File: src/rtl/command_decoder.sv
// SUMP command frame assembler: short opcodes complete at once, long opcodes collect 4 LE argument bytes.
// Optional inter-byte timeout is built when CMD_TIMEOUT_EN is defined.
module command_decoder #(
   parameter int unsigned TIMEOUT_CYCLES = 100000
) (
   input  logic        clock,
   input  logic        reset,
   input  logic [7:0]  rx_data,
   input  logic        rx_valid,
   input  logic        rx_error,
   output logic [7:0]  opcode,
   output logic [31:0] command,
   output logic        cmd_recv_rx,
   output logic        cmd_busy,
   output logic        cmd_abort
);

   typedef enum logic [0:0] {
      IDLE = 1'b0,
      ARGS = 1'b1
   } state_e;

   state_e      state_q, state_d;
   logic [1:0]  byte_cnt_q, byte_cnt_d;
   logic [7:0]  shadow_op_q, shadow_op_d;
   logic [31:0] shadow_arg_q, shadow_arg_d;
   logic [7:0]  opcode_q, opcode_d;
   logic [31:0] command_q, command_d;
   logic        recv_q, recv_d;
   logic        busy_q;
   logic        abort_q, abort_d;

`ifdef CMD_TIMEOUT_EN
   localparam int unsigned TW = $clog2(TIMEOUT_CYCLES + 1);
   localparam logic [TW-1:0] TLIMIT = TW'(TIMEOUT_CYCLES);
   logic [TW-1:0] tcnt_q, tcnt_d, tcnt_inc_s;

   // Saturating increment so the counter can never wrap back to zero
   always_comb begin
      if (tcnt_q == TLIMIT) begin
         tcnt_inc_s = tcnt_q;
      end else begin
         tcnt_inc_s = tcnt_q + TW'(1);
      end
   end
`endif

   // Next-state, shadow and output-register logic
   always_comb begin
      state_d      = state_q;
      byte_cnt_d   = byte_cnt_q;
      shadow_op_d  = shadow_op_q;
      shadow_arg_d = shadow_arg_q;
      opcode_d     = opcode_q;
      command_d    = command_q;
      recv_d       = 1'b0;
      abort_d      = 1'b0;
`ifdef CMD_TIMEOUT_EN
      tcnt_d       = tcnt_q;
`endif
      case (state_q)
         IDLE: begin
            // A byte flagged with a framing error is dropped
            if (rx_valid && !rx_error) begin
               if (!rx_data[7]) begin
                  opcode_d  = rx_data;
                  command_d = 32'd0;
                  recv_d    = 1'b1;
               end else begin
                  shadow_op_d  = rx_data;
                  shadow_arg_d = 32'd0;
                  byte_cnt_d   = 2'd0;
                  state_d      = ARGS;
`ifdef CMD_TIMEOUT_EN
                  tcnt_d       = '0;
`endif
               end
            end else begin
               state_d = IDLE;
            end
         end
         ARGS: begin
            if (rx_error) begin
               abort_d = 1'b1;
               state_d = IDLE;
            end else if (rx_valid) begin
               shadow_arg_d[{byte_cnt_q, 3'b000} +: 8] = rx_data;
`ifdef CMD_TIMEOUT_EN
               tcnt_d = '0;
`endif
               if (byte_cnt_q == 2'd3) begin
                  opcode_d  = shadow_op_q;
                  command_d = {rx_data, shadow_arg_q[23:0]};
                  recv_d    = 1'b1;
                  state_d   = IDLE;
               end else begin
                  byte_cnt_d = byte_cnt_q + 2'd1;
               end
            end else begin
`ifdef CMD_TIMEOUT_EN
               if (tcnt_inc_s == TLIMIT) begin
                  abort_d = 1'b1;
                  state_d = IDLE;
               end else begin
                  tcnt_d = tcnt_inc_s;
               end
`else
               state_d = ARGS;
`endif
            end
         end
         default: begin
            state_d = IDLE;
         end
      endcase
   end

   // State and output registers
   always_ff @(posedge clock or posedge reset) begin
      if (reset) begin
         state_q      <= IDLE;
         byte_cnt_q   <= 2'd0;
         shadow_op_q  <= 8'd0;
         shadow_arg_q <= 32'd0;
         opcode_q     <= 8'd0;
         command_q    <= 32'd0;
         recv_q       <= 1'b0;
         busy_q       <= 1'b0;
         abort_q      <= 1'b0;
      end else begin
         state_q      <= state_d;
         byte_cnt_q   <= byte_cnt_d;
         shadow_op_q  <= shadow_op_d;
         shadow_arg_q <= shadow_arg_d;
         opcode_q     <= opcode_d;
         command_q    <= command_d;
         recv_q       <= recv_d;
         busy_q       <= (state_d == ARGS);
         abort_q      <= abort_d;
      end
   end

`ifdef CMD_TIMEOUT_EN
   // Inter-byte idle counter
   always_ff @(posedge clock or posedge reset) begin
      if (reset) begin
         tcnt_q <= '0;
      end else begin
         tcnt_q <= tcnt_d;
      end
   end
`endif

   assign opcode      = opcode_q;
   assign command     = command_q;
   assign cmd_recv_rx = recv_q;
   assign cmd_busy    = busy_q;
   assign cmd_abort   = abort_q;

endmodule
File: config.mk
export PLATFORM = ihp-sg13g2
export DESIGN_NAME = command_decoder
export DESIGN_NICKNAME = d
export VERILOG_FILES = /design/src/rtl/command_decoder.sv
export SDC_FILE = /design/constraint.sdc
export NUM_CORES = 1
export LEC_CHECK = 0
export BUFFER_PORTS_ARGS = -buffer_cell sg13g2_buf_2
export CAP_MARGIN = 10
export CORE_UTILIZATION = 50
export CTS_BUF_LIST = sg13g2_buf_2 sg13g2_buf_4 sg13g2_buf_8
export DETAILED_ROUTE_END_ITERATION = 10
export GPL_TIMING_DRIVEN = 0
export PLACE_DENSITY = 0.76
export SLEW_MARGIN = 20
export SYNTH_ARGS = -nofsm -noshare
export SYNTH_HDL_FRONTEND = slang
export SYNTH_SLANG_ARGS = --single-unit
File: constraint.sdc
create_clock -name clock -period 1.6 [get_ports clock]
set_input_delay 0.08 -clock clock [delete_from_list [all_inputs] [get_ports clock]]
set_output_delay 0.08 -clock clock [all_outputs]
set_load 0.02 [all_outputs]
Yosys cells after proc, flatten, opt, wreduce, memory -nomap -nowiden --
Index checks and enable logic that the tools add are counted. W data, S select, Z words.
Storage, ports and cells: memories 0, latch bits 0, logic and storage cells 65, bits in read-only memories 0, register bits 85, output and inout port bits 43, RAM bits 0, bits of input ports 12
Operators by class: bitwise operators 1, eq/ne operators 8, shift-type cells 2, divide/modulo/power cells 0, mux-type cells 38, $lt $le $gt $ge 0, multiply operators 0, reduce and logical (&&, ||, !) cells 6, $add $sub $neg 2
Operators by type and width (count):
- $mux W32 | 9
- $pmux W32 S2 | 2
- $mux W8 | 5
- $bwmux W32 | 1
- $shift A8 B7 Y32 const A | 1
- $shiftx A8 B7 Y32 | 1
- $pmux W8 S2 | 1
- $mux W1 | 12
- $ne A2 B2 Y1 const B | 6
- $mux W2 | 5
- $reduce_and A5 Y1 | 2
- $neg A5 Y7 | 1
- $pmux W1 S2 | 2
- $pmux W2 S2 | 1
- $reduce_and A4 Y1 | 1
- $reduce_and A3 Y1 | 1
- $add A2 B1 Y2 const B | 1
- $eq A2 B2 Y1 const B | 1
- $ne A2 B1 Y1 const B | 1
- $logic_and A1 B1 Y1 | 1
- $logic_not A1 Y1 | 1
- $not A1 Y1 | 1

Depth between registers and ports, before layout --
Gate-level depths: netlist of run 1.
word-level depth 6, mapped depth 6, depth with buffers taken out 3

Worst setup path after synthesis of run 1 --
OpenSTA, ideal clock, no wires.
path kind reg2reg, start register, netlist name cmd_busy, end register opcode_q[0], in the netlist opcode[0], arrival 851 ps, stages on the path, launching flop included 7, required time 1478 ps, setup slack 627 ps, path through dfrbpq_1 > buf_8 > and3_1 > o21ai_1 > buf_1 > buf_4 > mux2_1
RTL lines:
- to (signal assigned) | RTL line 135 | opcode_q <= opcode_d;
- to (decl) | RTL line 27 | logic [7:0] opcode_q, opcode_d;

==> flow_summary.toml, run 1 <==
[detailed_routing]
drt_iter0_markers = 144
dr_wl_metal4_um = 183
drc = 0
postRouteAntennaNets = 0
dr_wl_metal3_mm = 5.14
route.vias.total = 2544
metal2_length_mm = 6.09
vias_per_cell = 5.99
drt_wl_total_mm = 11.4
drt-pass1-iter-count = 4
wl_per_cell_um = 26.8

[status]
violations = "max-fanout violations"
outcome = "complete, but fails checks"

[logic_synthesis]
yosysTopAreaCellShare = 0.604
yosysTopAreaCell = "dfrbpq_1"
yosys-top-cells-count = "dfrbpq_1 (77), mux2_1 (38), inv_1 (37)"
synthesis.nets = 323
synth_area_leaders = "dfrbpq_1 (60%), mux2_1 (11%), a21o_1 (6.7%)"
yosysWarningCount = 1
yosys_register_bits = 77
syn_avg_cell_area_um2 = 20.1
synthFlopType = "dfrbpq_1"
syn_area_um2 = 6240
synthCells = 311
synth.most_common_cell = "dfrbpq_1"
synth_cell_type_count = 25
yosysSeqAreaShare = 0.604

[min_path]
hold_start = "rx_valid"
hp-class = "primary input to flip-flop"

[timing]
post-route-period-util = 0.867
min_period_ns = 1.39
fmax_mhz = 721
hold_viol_final = 0
setup_viol = 0
grt_setup_unrepaired = "no"
relSlewSlack = 0.905
drv_fanout = 1
finalClockSkew_ns = 0.00518
tightest_slew_ns = 0.237
final.setup.tns_ns = 0
drv_slew = 0

[die]
die_x_um = 147
taps = 0
die_y_um = 147
ioPinCount = 55
core_area_um2 = 12200
die_area_um2 = 21500
initial_core_util = 0.511
row_count = 29

[clock_tree]
clock_latency_ns = 0.34
cts_buffer_depth = 2
htreeDepth = 4
cts_buffers = 17
clock_sinks = 77
ctsResizeCount = 0
clockRootBuffer = "buf_4"
cts_tree = "built"
clk_pin_slew_ns = 0.03

[layout]
multi_input_area_um2 = 2040
nNetsFinal = 436
utilization = 0.616
n_antenna_cell = 0
register_area_um2 = 3770
drive_above_1_share = 0.207
fillerInstances = 610
area_delta_synth_final_pct = 20.5

[power]
p_int_mw = 3.77
p_per_area_nw_per_um2 = 601
clkPwrFrac = 0.275
vdd_drop_max_mv = 6.70
p_leak_nw = 342
power_switching_mw = 0.753
comb_power_share = 0.089
seq_power_share = 0.637
switching_share = 0.166

[placed_design]
place_congestion = 0.500
hpwl_mm = 8.66
port_buffers = 54

[critical_path]
crit_type = "flip-flop to flip-flop"
critPathLaunchType = "flip-flop"
cp.arrival_ns = 1.60
crit_path_end_kind = "flip-flop"
cp_max_fo = 8
startpoint = "cmd_busy"
critical_path_required_ns = 1.82
r2r_start = "cmd_busy"

[global_routing]
first_global_vias = 2723
grt_max_degree = 17
antenna_found_initial = 0
grt_pass1_wl_mm = 18.0
overflow = 0
grtUsageTotal = 0.0753

[run]
max_cap_viol_count = 0
==> worst paths after layout <==
| check | cells past startpoint | to | slack (ns) |
|---|---|---|---|
| min reg2reg | 2 | shadow_op_q[7] | 0.29 |
| max reg2reg | 7 | cmd_busy | 0.21 |
| max | 7 | cmd_busy | 0.21 |
| max in group asynchronous | 5 | command[8] | 0.97 |
| min | 4 | shadow_arg_q[7] | 0.11 |
| min in group asynchronous | 4 | byte_cnt_q[1] | 0.28 |
==> critical path: stages, from the launching register on <==
cell	delay [ns]
dfrbpq_1	0.19
buf_8	0.09
nor2b_2	0.13
buf_1	0.14
buf_1	0.18
a22oi_1	0.11
nor2_1	0.06
dlygate4sd3_1	0.37
==> registers in the layout (all words and copies together), names as in the netlist <==
register and flops:
byte_cnt_q 2, command 32, cmd_recv_rx 1, shadow_op_q 8, opcode 8, shadow_arg_q 24, cmd_busy 1, cmd_abort 1
==> layout make-up <==
cell class	instances	share of cell area
Buffer	23	0.0301
Sequential cell	77	0.501
Clock inverter	3	0.00217
Inverter	37	0.0270
Timing Repair Buffer	94	0.116
Clock buffer	17	0.0521
Multi-Input combinational cell	174	0.272
==> power by group through the flow <==
| stage | combinational (mW) | clock [mW] | sequential, mW |
|---|---|---|---|
| after floorplan | 0.221 | 0 | 2.92 |
| after global placement | 0.357 | 0 | 2.90 |
| after detailed placement | 0.381 | 0 | 2.91 |
| after CTS | 0.402 | 1.27 | 2.88 |
| after global routing | 0.438 | 1.35 | 2.89 |
| final | 0.402 | 1.24 | 2.88 |
==> layer usage <==
layer	part of all wire	track usage
Metal2	0.53	0.191
Metal3	0.45	0.119
Metal4	0.016	0
Metal5	0	0
==> cell families after synthesis <==
family / after synthesis / synth area share
compound gates: 73 / 0.127
simple gates: 63 / 0.0901
buf+inv: 60 / 0.0686
mux: 38 / 0.110
flops: 77 / 0.604
==> per-stage QoR <==
stage	instance area, µm²	cells	worst slack, ns	power, mW	hold WS [ns]
floorplan	6250	311	0.627	3.14	0.136
CTS	7520	425	0.223	4.55	0.0994
detailed placement	6950	395	0.365	3.29	0.241
global route	7520	425	0.150	4.68	0.132
global placement	6740	365	0.337	3.26	0.237
finish	7520	425	0.213	4.52	0.114
==> timing repair <==
item                      4_1_cts  5_1_grt
hold endpoints to repair       31        0
setup buffers                   0        0
hold buffers                   10        0
==> cell usage in the layout (no fill, tap or decap) <==
| cell | count |
|---|---|
| nand3_1 | 1 |
| and3_1 | 1 |
| a21o_1 | 33 |
| nand2_1 | 10 |
| o21ai_1 | 14 |
| nor2b_2 | 1 |
| nor3_1 | 32 |
| a221oi_1 | 1 |
| nor2_1 | 5 |
| mux2_1 | 38 |
| a22oi_1 | 2 |
| nor2_2 | 1 |
| or2_1 | 1 |
| buf_8 | 17 |
| nand3b_1 | 2 |
| dfrbpq_1 | 77 |
| a21oi_1 | 23 |
| buf_1 | 40 |
| nand2_2 | 1 |
| buf_4 | 5 |
| and2_1 | 1 |
| nor2b_1 | 3 |
| dlygate4sd3_1 | 10 |
| nand2b_1 | 4 |
| inv_2 | 1 |
| inv_1 | 39 |
| buf_2 | 62 |
No activity file was read; power rests on OpenSTA's default activity.
==> run 2: changes to the inputs <==
--- a/config.mk
+++ b/config.mk
@@ -11,7 +11,7 @@
 export CTS_BUF_LIST = sg13g2_buf_2 sg13g2_buf_4 sg13g2_buf_8
 export DETAILED_ROUTE_END_ITERATION = 10
 export GPL_TIMING_DRIVEN = 0
-export PLACE_DENSITY = 0.76
+export PLACE_DENSITY = 0.74
 export SLEW_MARGIN = 20
 export SYNTH_ARGS = -nofsm -noshare
 export SYNTH_HDL_FRONTEND = slang
==> constraint.sdc (replaced) <==
create_clock -name clock -period 1.5 [get_ports clock]
set_input_delay 0.075 -clock clock [delete_from_list [all_inputs] [get_ports clock]]
set_output_delay 0.075 -clock clock [all_outputs]
set_load 0.02 [all_outputs]
==> run 2 against run 1 <==
Against the previous run:
- the run still ends with max-fanout violations unresolved
- critical path type unchanged
- register-to-register slack got worse by 0.12 ns
- non-clock buffer count did not move
- clock-buffer cell count did not move
- cell area did not move
- worst setup slack got worse by 0.12 ns
- power rose by 6.6%
- largest cell class unchanged
- worst hold slack got worse by 0.015 ns
- sequential cell count did not move
==> flow_summary.toml, run 2 (synthesis results as in run 1) <==
[layout]
utilization = 0.616
mostFrequentLayoutCells = "dfrbpq_1 (77), buf_2 (62), buf_1 (40)"
n_antenna_cell = 0
layout_commonest_cell = "dfrbpq_1"
multi_input_area_um2 = 2040
nNetsFinal = 436
fillerInstances = 625
area_delta_synth_final_pct = 20.5
drive_above_1_share = 0.207
fin_area_um2 = 7520
largest_register_ffs = 32
register_area_um2 = 3770
stdcell_count = 425

[timing]
hold_viol_final = 0
drv_slew = 0
min_period_ns = 1.40
drv_fanout = 1
post-route-period-util = 0.935
tightest_slew_ns = 0.248
grt_setup_unrepaired = "no"
final.setup.tns_ns = 0
finalClockSkew_ns = 0.00178
fmax_mhz = 713
setup_viol = 0
relSlewSlack = 0.901

[critical_path]
crit_path_end_kind = "flip-flop"
cpMostUsedCell = "buf_1"
critPathLaunchType = "flip-flop"
crit_type = "flip-flop to flip-flop"
cp_cell_sequence = "buf_8 > nor2b_2 > buf_1 > buf_1 > a22oi_1 > nor2_1 > dlygate4sd3_1"
cp.arrival_ns = 1.62
critical_path_required_ns = 1.71
worst_path_max_delay_cell = "dlygate4sd3_1"
max_stage_delay_ns = 0.37
cp_max_fo = 8

[die]
core_area_um2 = 12200
die_area_um2 = 21500
ioPinCount = 55
initial_core_util = 0.511
row_count = 29
die_y_um = 147
taps = 0
die_x_um = 147

[detailed_routing]
drc = 0
drt_iter0_markers = 207
dr_wl_metal3_mm = 5.08
drt_wl_total_mm = 11.7
metal2_length_mm = 6.51
vias_per_cell = 5.96
drt-pass1-iter-count = 6
wl_per_cell_um = 27.6
dr_wl_metal4_um = 112
route.vias.total = 2531
maxUsedRoutingLayer = "Metal5"
postRouteAntennaNets = 0

[clock_tree]
clock_sinks = 77
postCtsSetupRepairBufs = 0
clock_latency_ns = 0.33
cts_tree = "built"
cts_buffers = 17
clk_pin_slew_ns = 0.03
htreeDepth = 4
cts_buffer_depth = 2
postCtsHoldBufs = 10
ctsResizeCount = 0
clockRootBuffer = "buf_4"

[power]
p_per_area_nw_per_um2 = 641
vdd_drop_max_mv = 5.89
p_leak_nw = 340
totalPowerFinal_mw = 4.82

[global_routing]
grt_max_degree = 17
first_global_vias = 2802
antenna_found_initial = 0
grtUsageTotal = 0.0787
grt_pass1_wl_mm = 18.7
overflow = 0

[run]
max_cap_viol_count = 0

[placed_design]
hpwl_mm = 8.99
dpl.cell_count = 395
dpl-instance-area_um2 = 6950
place_congestion = 0.501
port_buffers = 54

[status]
violations = "max-fanout violations"
outcome = "complete, but fails checks"

[min_path]
hp-class = "primary input to flip-flop"
==> run 2: cell counts in the layout (fill, tap and decap cells not counted) <==
Identical to the previous run, type by type.
==> run 2: power breakdown <==
part / internal (mW) / switching, mW
Clock: 0.809 / 0.509
Sequential: 3.02 / 0.0585
Combinational: 0.196 / 0.233
Total: 4.02 / 0.801
==> run 2: layout make-up <==
type	instances	share of cell area
inverter	37	0.0270
clock buffer	17	0.0521
timing repair buffer	94	0.116
multi-input combinational	174	0.272
sequential	77	0.501
clock inverter	3	0.00217
buffer	23	0.0301
==> run 2: critical path: cells and delay by family (launching register included) <==
family | cells | cell delay [ns]
buffers and inverters | 4 | 0.78
AOI/OAI and AO/OA | 1 | 0.11
DFF | 1 | 0.19
and+or+nand+nor | 2 | 0.20
==> run 2: metrics by stage <==
step | setup slack (ns) | hold WS (ns)
detailed placement | 0.228 | 0.230
CTS | 0.107 | 0.0915
global route | 0.0167 | 0.113
floorplan | 0.527 | 0.131
global placement | 0.233 | 0.234
finish | 0.0969 | 0.0991
==> run 2: per-layer routing <==
metal,vias up,track usage
Metal5,-,0
Metal4,2,0
Metal3,30,0.119
Metal2,1153,0.207
Metal1,1346,-
==> run 2: final timing paths <==
check	startpoint	end	slack [ns]	cells past startpoint
worst max register to register	cmd_busy	cmd_busy	0.1	7
min in group asynchronous	reset	shadow_op_q[2]	0.25	4
worst min-delay path	rx_valid	shadow_arg_q[15]	0.1	4
worst min register to register	shadow_arg_q[15]	shadow_arg_q[15]	0.30	2
max in group asynchronous	reset	cmd_recv_rx	0.84	5
worst max-delay path	cmd_busy	cmd_busy	0.1	7
